**src/rtl/inject_fifo_ni.sv**
```systemverilog
// Injection buffer between a non-stallable flit source and a router local port.
// Circular FIFO with first-word-fall-through output, plus accept/drop statistics.
module inject_fifo_ni #(
    parameter int WIDTH = 20,
    parameter int DEPTH = 8,
    parameter int AW    = 3,
    parameter int CNT_W = 8
) (
    input  logic             clk,
    input  logic             rst,
    input  logic [WIDTH-1:0] in_data,
    input  logic             in_valid,
    output logic [WIDTH-1:0] out_data,
    output logic             out_valid,
    input  logic             out_ready,
    output logic [AW:0]      fifo_count,
    output logic             full,
    output logic             empty,
    output logic [CNT_W-1:0] accept_cnt,
    output logic [CNT_W-1:0] drop_cnt,
    output logic             overflow
);

    localparam logic [AW:0]      FULL_COUNT = (AW+1)'(DEPTH);
    localparam logic [CNT_W-1:0] CNT_MAX    = {CNT_W{1'b1}};

    logic [WIDTH-1:0] mem [DEPTH];
    logic [AW-1:0]    wr_ptr;
    logic [AW-1:0]    rd_ptr;
    logic [AW:0]      count_q;
    logic             pop;
    logic             push_ok;
    logic             drop;

    assign full       = (count_q == FULL_COUNT);
    assign empty      = (count_q == '0);
    assign fifo_count = count_q;
    assign out_valid  = !empty;
    assign out_data   = mem[rd_ptr];

    // A push into a full FIFO is legal when the head leaves in the same cycle.
    assign pop     = out_valid & out_ready;
    assign push_ok = in_valid & (!full | pop);
    assign drop    = in_valid & !push_ok;

    always_ff @(posedge clk) begin
        if (push_ok) begin
            mem[wr_ptr] <= in_data;
        end
    end

    always_ff @(posedge clk or posedge rst) begin
        if (rst) begin
            wr_ptr  <= '0;
            rd_ptr  <= '0;
            count_q <= '0;
        end else begin
            if (push_ok) begin
                wr_ptr <= wr_ptr + 1'b1;
            end
            if (pop) begin
                rd_ptr <= rd_ptr + 1'b1;
            end
            if (push_ok && !pop) begin
                count_q <= count_q + 1'b1;
            end else if (pop && !push_ok) begin
                count_q <= count_q - 1'b1;
            end
        end
    end

    always_ff @(posedge clk or posedge rst) begin
        if (rst) begin
            accept_cnt <= '0;
            drop_cnt   <= '0;
            overflow   <= 1'b0;
        end else begin
            if (push_ok && accept_cnt != CNT_MAX) begin
                accept_cnt <= accept_cnt + 1'b1;
            end
            if (drop && drop_cnt != CNT_MAX) begin
                drop_cnt <= drop_cnt + 1'b1;
            end
            if (drop) begin
                overflow <= 1'b1;
            end
        end
    end

endmodule

```
**config.mk**
```make
export PLATFORM = ihp-sg13g2
export DESIGN_NAME = inject_fifo_ni
export DESIGN_NICKNAME = d
export VERILOG_FILES = /design/src/rtl/inject_fifo_ni.sv
export SDC_FILE = /design/constraint.sdc
export NUM_CORES = 1
export LEC_CHECK = 0
export ABC_AREA = 1
export BUFFER_PORTS_ARGS = -buffer_cell sg13g2_buf_2
export CAP_MARGIN = 30
export CORE_MARGIN = 20
export CORE_UTILIZATION = 50
export CTS_CLUSTER_SIZE = 8
export DETAILED_ROUTE_END_ITERATION = 16
export GPL_TIMING_DRIVEN = 0
export PLACE_DENSITY = 0.71
export REMOVE_ABC_BUFFERS = 1
export SLEW_MARGIN = 0
export SYNTH_ARGS = -nofsm -noshare
export SYNTH_HDL_FRONTEND = slang
export SYNTH_SLANG_ARGS = --single-unit
```
**constraint.sdc**
```tcl
create_clock -name clk -period 1.85 [get_ports clk]
set_clock_uncertainty 0.2 [all_clocks]
set_input_delay 0.0925 -clock clk [delete_from_list [all_inputs] [get_ports clk]]
set_output_delay 0.0925 -clock clk [all_outputs]
set_load 0.005 [all_outputs]
```
==> impl_metrics.py, run 1 <==
metrics = {
    "worst_setup_path": {
        "cp.arrival_ns": 1.49,
        "crit_buf_inv": 5,
        "crit_fanout": 7,
        "path_cells": "buf_8 -> inv_4 -> buf_8 -> buf_1 -> o21ai_1 -> a21oi_1 -> a221oi_1 -> a21oi_1 -> buf_2",
        "critPathTopFamily": "buffers and inverters",
        "crit_type": "reg -> out",
        "crit_path_end_kind": "output port",
        "cpPeakStageDelay_ns": 0.19,
        "cp-start-kind": "flop",
        "r2r_slack_ns": 0.09,
        "required_ns": 1.56,
        "r2r_end": "mem[7][1]",
        "ff2ff_path_depth": 11,
        "reg2reg_from": "fifo_count[0]",
        "crit_slowest_cell": "dfrbpq_2",
    },
    "die": {
        "dieArea_mm2": 0.0473,
        "die_h_um": 217,
        "die_width_um": 217,
        "coreArea_mm2": 0.0308,
        "io_pins": 68,
        "n_tap_cell": 0,
        "initial_core_util": 0.511,
        "rows": 46,
    },
    "cts": {
        "clk_pin_slew_ns": 0.03,
        "worstSkewPairLatency_ns": 0.37,
        "clk_path_buf_depth": 3,
        "cts_max_level": 5,
        "cts_inserted_buffers": 49,
        "clock-sinks": 187,
        "cts-root-buf": "buf_8",
        "cts_tree": "built",
    },
    "synth": {
        "synth_cell_types": 33,
        "yosys.area.top_type": "dfrbpq_1",
        "synth.area.top_cells": "dfrbpq_1 58%, o21ai_1 11%, nand2_1 8.4%, a21oi_1 3.6%, inv_1 3.1%",
        "syn_area_per_cell_um2": 16.9,
        "synth_seq_cells": 187,
        "syn_inst": 931,
        "synth_area_mm2": 0.0158,
        "synth_top_area_share": 0.582,
        "yosysSeqAreaShare": 0.582,
        "yosysWarnings": 1,
        "ys.flop_type": "dfrbpq_1",
    },
    "timing": {
        "period_minus_slack_ns": 1.79,
        "slew_viol_final": 0,
        "hold_violations": 0,
        "finalSetupViolations": 0,
        "slew_headroom": 0.906,
        "tightest_slew_ns": 0.235,
        "rsz0062_at_grt": "true",
        "drv_fanout": 1,
        "setup_tns_ns": 0,
        "fmax_mhz": 560,
        "period_share": 0.966,
    },
    "detailed_routing": {
        "routed_via_density": 5.72,
        "vias": 7348,
        "wl_metal4_um": 1010,
        "dr.pass1.iters": 4,
        "wl_metal2_um": 17300,
        "drt-initial-drc-count": 340,
        "ant_nets": 0,
        "drc": 0,
        "wl_um": 33300,
        "wire_per_inst_um": 25.9,
        "dr_wl_metal3_um": 15000,
    },
    "layout": {
        "regArea_mm2": 0.00917,
        "drive_above_1_share": 0.171,
        "fin_area_mm2": 0.0201,
        "multi_input_area_mm2": 0.00533,
        "area_growth_pct": 27.7,
        "n_fill_cell": 1527,
        "nets": 1306,
        "final_util": 0.653,
        "n_antenna_cell": 0,
    },
    "job": {
        "cap_violations": 0,
    },
    "global_route": {
        "antenna_found_initial": 0,
        "grt_start_max_net_pins": 17,
        "grt_pass1_wl_um": 51000,
        "grt_pass1_vias": 7521,
        "grtUsageTotal": 0.0933,
        "gr-total-overflow": 0,
    },
    "placed_design": {
        "gp_congestion": 0.532,
        "portBuffers": 67,
        "place_hpwl_um": 24100,
        "dpl_cell_area_mm2": 0.0175,
    },
    "power_and_ir_drop": {
        "power.density_mw_per_mm2": 860,
        "p_leak_nw": 807,
        "vdd_drop_max_uv": 26400,
    },
    "outcome": {
        "outcome": "finished with violations",
        "failed_checks": "fanout limit",
    },
    "hold_path": {
        "hp-class": "in -> reg",
        "whs_path_depth": 4,
        "worstHoldStart": "in_data[0]",
        "min_to": "mem[0][0]",
    },
}
-- kinds of logic (layout without fill, tap and decap cells) --
family / Yosys count / count (layout) / synth area share
compound gates: 308 / 308 / 0.191
xor+xnor: 15 / 15 / 0.0138
buf+inv: 158 / 353 / 0.0798
flops: 187 / 187 / 0.582
other cells: 1 / 160 / 0.000461
simple gates: 262 / 262 / 0.133
-- metal layers --
metal | global-route usage | share of wire
Metal5 | 0 | 0.00036
Metal4 | 0.000649 | 0.030
Metal3 | 0.152 | 0.45
Metal2 | 0.230 | 0.52
-- layout by cell type, fill, tap and decap left out, types with 3 or more instances in the layout --
master | netlist | final
tiehi | 1 | 160
o21ai_1 | 187 | 187
nor2_1 | 30 | 29
nor2b_1 | 7 | 7
a21o_1 | 3 | 3
nand3_1 | 4 | 4
dfrbpq_1 | 187 | 184
inv_2 | 6 | 6
nor3_2 | 3 | 3
buf_8 | 12 | 46
a221oi_1 | 29 | 29
nand4_1 | 3 | 3
buf_1 | 16 | 53
dlygate4sd3_1 | 0 | 23
nor2_2 | 8 | 9
a22oi_1 | 26 | 26
nand2_2 | 12 | 13
a21oi_1 | 62 | 62
buf_4 | 2 | 13
dfrbpq_2 | 0 | 3
inv_1 | 89 | 91
xnor2_1 | 14 | 14
buf_16 | 0 | 21
nand2_1 | 183 | 182
inv_4 | 1 | 3
buf_2 | 32 | 96
-- layout make-up --
| type | count | area share |
|---|---|---|
| Timing Repair Buffer | 203 | 0.117 |
| Inverter | 96 | 0.0280 |
| Multi-Input combinational cell | 585 | 0.265 |
| Clock inverter | 5 | 0.00135 |
| Clock buffer | 49 | 0.0748 |
| Sequential cell | 187 | 0.456 |
| Tie cell | 160 | 0.0577 |
-- flip-flops by register name, summed over array words and instances, names as in the netlist --
name	cells
mem	160
accept_cnt	8
drop_cnt	8
fifo_count	4
rd_ptr	3
wr_ptr	3
overflow	1
-- how the worst max path moves through the flow --
| stage | to | cells past startpoint | slack [ns] | from |
|---|---|---|---|---|
| after global placement | out_data[14] | 5 | -1.75 | rd_ptr[1] |
| after floorplan | mem[1][0] | 6 | -0.38 | fifo_count[0] |
| after detailed placement | out_data[18] | 10 | -0.52 | rd_ptr[1] |
| after global routing | out_data[3] | 9 | -0.03 | rd_ptr[1] |
| final | out_data[3] | 9 | 0.06 | rd_ptr[1] |
| after CTS | out_data[15] | 8 | 0.005 | rd_ptr[0] |
-- tightest hold or removal path: stages --
cell and delay, ns:
dlygate4sd3_1 0.36, buf_2 0.08, nand2_1 0.04, o21ai_1 0.04
-- synthesized netlist by cell type (6+ instances only) --
cell and number:
nor2_2 8, o21ai_1 187, a221oi_1 29, nor2b_1 7, inv_1 89, xnor2_1 14, nor2_1 30, dfrbpq_1 187
a21oi_1 62, a22oi_1 26, nand2_1 183, buf_1 16, nand2_2 12, buf_2 32, inv_2 6, buf_8 12
-- power breakdown --
part	switching, mW	internal (mW)	total, mW
sequential	0.598	7.96	8.55
clock	1.27	2.57	3.85
combinational	2.76	2.14	4.90
total	4.62	12.7	17.3
-- per-stage QoR --
step	instances	setup WS, ns	total power, mW	hold slack, ns
3_3_place_gp	1095	-1.75	12.2	0.0716
2_1_floorplan	1028	-0.382	10.8	-0.00811
6_report	1285	0.0635	17.3	0.0689
4_1_cts	1276	0.00476	17.0	0.0394
3_5_place_dp	1194	-0.517	12.7	0.0752
5_1_grt	1285	-0.0315	18.1	0.0457
-- repair_timing --
action,4_1_cts,5_1_grt
hold buffers,23,0
endpoints found under the setup margin,116,96
resized for setup,80,38
pin swaps,11,8
setup buffers,9,12
endpoints found under the hold margin,185,0
No activity file was read; power rests on OpenSTA's default activity.
==> run 2, diff against run 1 <==
--- a/config.mk
+++ b/config.mk
@@ -5,7 +5,6 @@
 export SDC_FILE = /design/constraint.sdc
 export NUM_CORES = 1
 export LEC_CHECK = 0
-export ABC_AREA = 1
 export BUFFER_PORTS_ARGS = -buffer_cell sg13g2_buf_2
 export CAP_MARGIN = 30
 export CORE_MARGIN = 20
==> run 2 against run 1 <==
Effect of this change:
- the flow still finishes with violations (fanout limit)
- critical endpoint is now mem[3][0]
- setup slack improved by 0.020 ns
- cell count decreased by 30%
- largest cell class unchanged
- synthesized area grew 1.4%
- register-to-register slack about the same
- critical path depth down 2
- synthesized cell count fell by 36%
==> impl_metrics.py, run 2 <==
metrics = {
    "outcome": {
        "outcome": "finished with violations",
        "failed_checks": "fanout limit",
    },
    "cts": {
        "clk_path_buf_depth": 3,
        "cts_inserted_buffers": 49,
        "worstSkewPairLatency_ns": 0.37,
        "cts-root-buf": "buf_8",
        "cts_tree": "built",
        "clock-sinks": 187,
        "clk_pin_slew_ns": 0.03,
        "cts_max_level": 5,
    },
    "power_and_ir_drop": {
        "clock_power_share": 0.219,
        "power.density_mw_per_mm2": 893,
        "finalPower_mw": 17.5,
        "p_seq_frac": 0.504,
        "p_leak_nw": 873,
        "comb_power_share": 0.277,
        "p_sw_mw": 3.72,
        "swShare": 0.213,
        "p_int_mw": 13.8,
        "vdd_drop_max_uv": 10300,
    },
    "global_route": {
        "grt_start_max_net_pins": 17,
        "antenna_found_initial": 0,
        "grt_pass1_vias": 5928,
        "gr-total-overflow": 0,
        "grt_pass1_wl_um": 43300,
        "grtUsageTotal": 0.0798,
    },
    "synth": {
        "synth_cell_types": 34,
        "ys.flop_type": "dfrbpq_1",
        "yosysSeqAreaShare": 0.574,
        "synth_seq_cells": 187,
        "yosys.cell_count.top_type": "dfrbpq_1",
        "yosysWarnings": 1,
        "yosys.area.top_type": "dfrbpq_1",
        "synth_top_area_share": 0.574,
        "syn_inst": 593,
        "syn_area_per_cell_um2": 26.9,
        "synth_area_mm2": 0.0160,
        "synth.area.top_cells": "dfrbpq_1 57%, mux2_1 20%, mux4_1 9.5%, buf_4 1.9%, mux2_2 1.4%",
        "synth_common_cells": "187 x dfrbpq_1, 179 x mux2_1, 40 x mux4_1",
    },
    "die": {
        "dieArea_mm2": 0.0478,
        "coreArea_mm2": 0.0310,
        "n_tap_cell": 0,
        "io_pins": 68,
        "die_width_um": 219,
        "die_h_um": 219,
        "initial_core_util": 0.514,
        "rows": 46,
    },
    "job": {
        "cap_violations": 0,
    },
    "timing": {
        "slew_viol_final": 0,
        "rsz0062_at_grt": "false",
        "setup_tns_ns": 0,
        "fmax_mhz": 566,
        "tightest_slew_ns": 0.375,
        "period_minus_slack_ns": 1.77,
        "slew_headroom": 0.851,
        "hold_violations": 0,
        "drv_fanout": 1,
        "finalSetupViolations": 0,
        "period_share": 0.955,
    },
    "worst_setup_path": {
        "r2r_slack_ns": 0.08,
        "cp.arrival_ns": 1.81,
        "cp-start-kind": "flop",
        "crit_type": "reg -> reg",
        "reg2reg_from": "fifo_count[2]",
        "r2r_end": "mem[3][0]",
        "crit_fanout": 8,
        "ff2ff_path_depth": 7,
        "required_ns": 1.90,
        "crit_path_end_kind": "flop",
    },
    "detailed_routing": {
        "drt-initial-drc-count": 241,
        "routed_via_density": 6.01,
        "wl_um": 28500,
        "drc": 0,
        "vias": 5392,
        "wire_per_inst_um": 31.7,
        "dr.pass1.iters": 4,
        "ant_nets": 0,
    },
    "layout": {
        "nets": 918,
        "largest_reg_flops": 160,
        "area_growth_pct": 22.6,
        "fin_cells": 897,
        "n_antenna_cell": 0,
        "final_cell_mix": "187 x dfrbpq_1, 179 x mux2_1, 160 x tiehi",
        "drive_above_1_share": 0.194,
        "n_fill_cell": 1430,
        "final_common_cell": "dfrbpq_1",
        "top_regs": "mem: 160 flops, accept_cnt: 8 flops, drop_cnt: 8 flops",
        "regMostFlops": "mem",
    },
    "hold_path": {
        "whs_path_depth": 1,
        "hp-class": "reg -> reg",
        "worstHoldStart": "overflow",
        "min_to": "overflow",
    },
    "placed_design": {
        "dp_cells": 813,
        "gp_congestion": 0.548,
        "portBuffers": 67,
        "place_hpwl_um": 20300,
    },
}
==> run 2: cell types whose count changed after synthesis, moves of 9 or more <==
cell / delta
o21ai_1: -180
buf_2: -20
a22oi_1: -22
inv_1: -81
mux4_1: +40
a221oi_1: -29
nand2_1: -169
mux2_1: +179
xnor2_1: -9
a21oi_1: -54
nand2_2: -12
nor2_1: -25
buf_4: +19
mux2_2: +11
==> run 2: kinds of logic after synthesis <==
logic type                share of synthesized area
xor gates and xnor gates                    0.00545
and+or+nand+nor                              0.0498
other                                      0.000454
muxes                                         0.313
buffers and inverters                        0.0454
DFF                                           0.574
AOI/OAI and AO/OA                            0.0128
==> run 2: worst max-delay path by stage <==
stage | to | slack (ns) | start | depth (start not counted)
6_report | mem[3][0] | 0.08 | fifo_count[2] | 7
5_1_grt | out_data[10] | 0.007 | rd_ptr[1] | 5
4_1_cts | out_data[18] | 0.0001 | rd_ptr[0] | 5
3_5_place_dp | mem[3][6] | -0.35 | fifo_count[2] | 8
3_3_place_gp | mem[0][11] | -2.15 | fifo_count[0] | 3
2_1_floorplan | mem[0][0] | -0.60 | fifo_count[2] | 4
==> run 2: area by class of cell <==
class / instances / area [um^2] / area share
Clock buffer: 49 / 1500 / 0.0768
Tie cell: 160 / 1160 / 0.0593
Clock inverter: 5 / 27.2 / 0.00139
Sequential cell: 187 / 9160 / 0.468
Timing Repair Buffer: 152 / 1600 / 0.0818
Inverter: 8 / 43.5 / 0.00222
Multi-Input combinational cell: 336 / 6080 / 0.311
==> run 2: through the flow <==
stage | setup slack, ns | hold slack (ns) | utilization | instance area [um^2]
final | 0.0833 | 0.104 | 0.631 | 19600
after floorplan | -0.597 | 0.0110 | - | 16400
after global placement | -2.15 | 0.0953 | 0.549 | 17100
after global routing | 0.00740 | 0.116 | 0.631 | 19600
after CTS | 0.000120 | 0.108 | 0.628 | 19500
after detailed placement | -0.354 | 0.0959 | 0.562 | 17500
==> run 2: metal layers <==
metal | global-route usage | vias up | wire length, um
Metal1 | - | 2802 | -
Metal2 | 0.197 | 2528 | 15200
Metal3 | 0.129 | 62 | 12800
Metal4 | 0 | 0 | 411
Metal5 | 0 | - | 0
==> run 2: critical path, stage by stage, from the launching register on <==
cell,delay (ns)
dfrbpq_1,0.17
buf_1,0.13
nand2b_2,0.18
nor4_2,0.15
buf_1,0.21
or3_2,0.18
buf_2,0.20
mux2_2,0.22
==> run 2: power groups by stage <==
stage               sequential (mW)  combinational [mW]  clock, mW
detailed placement             8.87                4.76          0
global placement               9.23                4.59          0
finish                         8.81                4.85       3.83
CTS                            8.82                4.87       3.86
floorplan                      8.91                3.36          0
global route                   8.97                5.23       4.03
==> run 2: timing repair <==
action	in CTS	in global routing
gates resized for setup	36	14
setup buffers	9	2
hold buffers	23	0
setup endpoints to repair	146	76
pin swaps	3	0
endpoints found under the hold margin	180	0
==> run 3, diff against run 2 <==
--- a/config.mk
+++ b/config.mk
@@ -7,9 +7,8 @@
 export LEC_CHECK = 0
 export BUFFER_PORTS_ARGS = -buffer_cell sg13g2_buf_2
 export CAP_MARGIN = 30
-export CORE_MARGIN = 20
+export CORE_MARGIN = 22
 export CORE_UTILIZATION = 50
-export CTS_CLUSTER_SIZE = 8
 export DETAILED_ROUTE_END_ITERATION = 16
 export GPL_TIMING_DRIVEN = 0
 export PLACE_DENSITY = 0.71
==> run 3 against run 2 <==
Effect of this change:
- the run still ends with fanout limit unresolved
- flip-flop and latch count unchanged
- register-to-register slack improved by 0.02 ns
- non-clock buffer count decreased by 6
- critical path depth increased by 2
- utilization decreased by 1.5 points
- die area increased by 3.7%
- critical path type is now in -> reg
- critical endpoint is now mem[4][1]
==> impl_metrics.py, run 3 (synthesized netlist as in run 2, its figures left out) <==
metrics = {
    "layout": {
        "regArea_mm2": 0.00916,
        "top_regs": "mem: 160 flops, accept_cnt: 8 flops, drop_cnt: 8 flops",
        "final_cell_mix": "187 x dfrbpq_1, 179 x mux2_1, 160 x tiehi",
        "final_util": 0.616,
        "n_fill_cell": 1469,
        "regMostFlops": "mem",
        "drive_above_1_share": 0.190,
        "final_common_cell": "dfrbpq_1",
        "area_growth_pct": 22.3,
        "multi_input_area_mm2": 0.00609,
        "n_antenna_cell": 0,
        "fin_cells": 891,
        "nets": 912,
        "largest_reg_flops": 160,
        "fin_area_mm2": 0.0195,
    },
    "timing": {
        "drv_fanout": 1,
        "finalSetupViolations": 0,
        "slew_headroom": 0.852,
        "fmax_mhz": 570,
        "hold_violations": 0,
        "tightest_slew_ns": 0.372,
        "setup_tns_ns": 0,
        "period_minus_slack_ns": 1.76,
        "period_share": 0.949,
        "rsz0062_at_grt": "false",
        "fin_ws_ns": 0.0944,
        "whs_ns": 0.113,
        "slew_viol_final": 0,
    },
    "detailed_routing": {
        "ant_nets": 0,
        "drc": 0,
        "wire_per_inst_um": 32.5,
        "wl_metal2_um": 15300,
        "dr_wl_metal3_um": 12900,
        "routed_via_density": 6.02,
        "wl_metal4_um": 776,
        "drt-initial-drc-count": 254,
        "routed.top_layer": "Metal4",
        "wl_um": 29000,
        "vias": 5360,
        "dr.pass1.iters": 4,
    },
    "global_route": {
        "grt_start_max_net_pins": 17,
        "antenna_found_initial": 0,
        "grtUsageTotal": 0.0802,
        "grt_pass1_vias": 5987,
        "grt_pass1_wl_um": 44200,
        "gr-total-overflow": 0,
    },
    "die": {
        "io_pins": 68,
        "die_h_um": 223,
        "n_tap_cell": 0,
        "rows": 47,
        "die_width_um": 223,
        "dieArea_mm2": 0.0496,
        "coreArea_mm2": 0.0317,
        "initial_core_util": 0.503,
    },
    "worst_setup_path": {
        "crit_top_cell": "buf_1",
        "cp.arrival_ns": 1.81,
        "crit_buf_inv": 6,
        "cp-start-kind": "input port",
        "cpPeakStageDelay_ns": 0.35,
        "crit_path_end_kind": "flop",
        "crit_fanout": 8,
        "crit_type": "in -> reg",
        "critPathTopFamily": "buffers and inverters",
        "path_cells": "dlygate4sd3_1 -> buf_2 -> buf_1 -> buf_1 -> and2_1 -> nand4_1 -> buf_1 -> buf_2 -> mux2_1",
        "crit_slowest_cell": "dlygate4sd3_1",
        "required_ns": 1.90,
    },
    "power_and_ir_drop": {
        "vdd_drop_max_uv": 8870,
        "swShare": 0.213,
        "finalPower_mw": 17.5,
        "p_int_mw": 13.8,
        "power.density_mw_per_mm2": 895,
        "p_seq_frac": 0.504,
        "p_leak_nw": 919,
        "clock_power_share": 0.218,
        "p_sw_mw": 3.73,
        "comb_power_share": 0.277,
    },
    "placed_design": {
        "gp_congestion": 0.530,
        "portBuffers": 67,
        "pre_cts_ws_ns": -0.205,
        "place_hpwl_um": 20900,
        "dpl_cell_area_mm2": 0.0174,
        "dp_cells": 812,
    },
    "outcome": {
        "outcome": "finished with violations",
        "failed_checks": "fanout limit",
    },
    "cts": {
        "clock-sinks": 187,
        "cts-root-buf": "buf_8",
        "cts_tree": "built",
        "clk_pin_slew_ns": 0.03,
        "worstSkewPairLatency_ns": 0.37,
        "clk_path_buf_depth": 3,
        "cts_inserted_buffers": 49,
        "cts_max_level": 5,
    },
    "job": {
        "cap_violations": 0,
    },
    "hold_path": {
        "hp-class": "reg -> reg",
    },
}
[run 3: cell count changes in the layout (fill, tap and decap cells not counted)]
cell,change
nor4_2,+1
nor4_1,-1
buf_4,-3
buf_8,+1
buf_2,-4
[run 3: power groups by stage]
stage	sequential [mW]	clock, mW	combinational, mW
after global routing	8.97	4.04	5.25
final	8.82	3.82	4.85
after CTS	8.83	3.86	4.89
after floorplan	8.91	0	3.36
after detailed placement	8.88	0	4.77
after global placement	9.23	0	4.60
[run 3: final timing paths]
| kind | startpoint | endpoint | slack [ns] | cells after the start |
|---|---|---|---|---|
| hold / removal | overflow | overflow | 0.11 | 1 |
| setup reg to reg | fifo_count[0] | mem[1][1] | 0.10 | 7 |
| hold reg to reg | overflow | overflow | 0.11 | 1 |
| max in group asynchronous | rst | accept_cnt[7] | 0.79 | 5 |
| min in group asynchronous | rst | wr_ptr[0] | 0.36 | 4 |
| setup / recovery | in_valid | mem[4][1] | 0.09 | 9 |
[run 3: routing by layer]
metal	vias to the layer above	GRT usage
Metal4	0	0.00462
Metal1	2792	-
Metal3	78	0.127
Metal5	-	0
Metal2	2490	0.197
[run 3: timing repair]
action | CTS | global route
resized for setup | 32 | 14
setup buffers | 4 | 2
endpoints found under the hold margin | 187 | 0
endpoints found under the setup margin | 131 | 64
hold buffers | 23 | 0
pin swaps | 2 | 1
[run 3: cell type report]
class / instances / share of cell area
clock inverter: 5 / 0.00139
inverter: 8 / 0.00223
sequential: 187 / 0.469
multi-input combinational: 336 / 0.312
timing repair buffer: 146 / 0.0791
tie: 160 / 0.0594
clock buffer: 49 / 0.0770
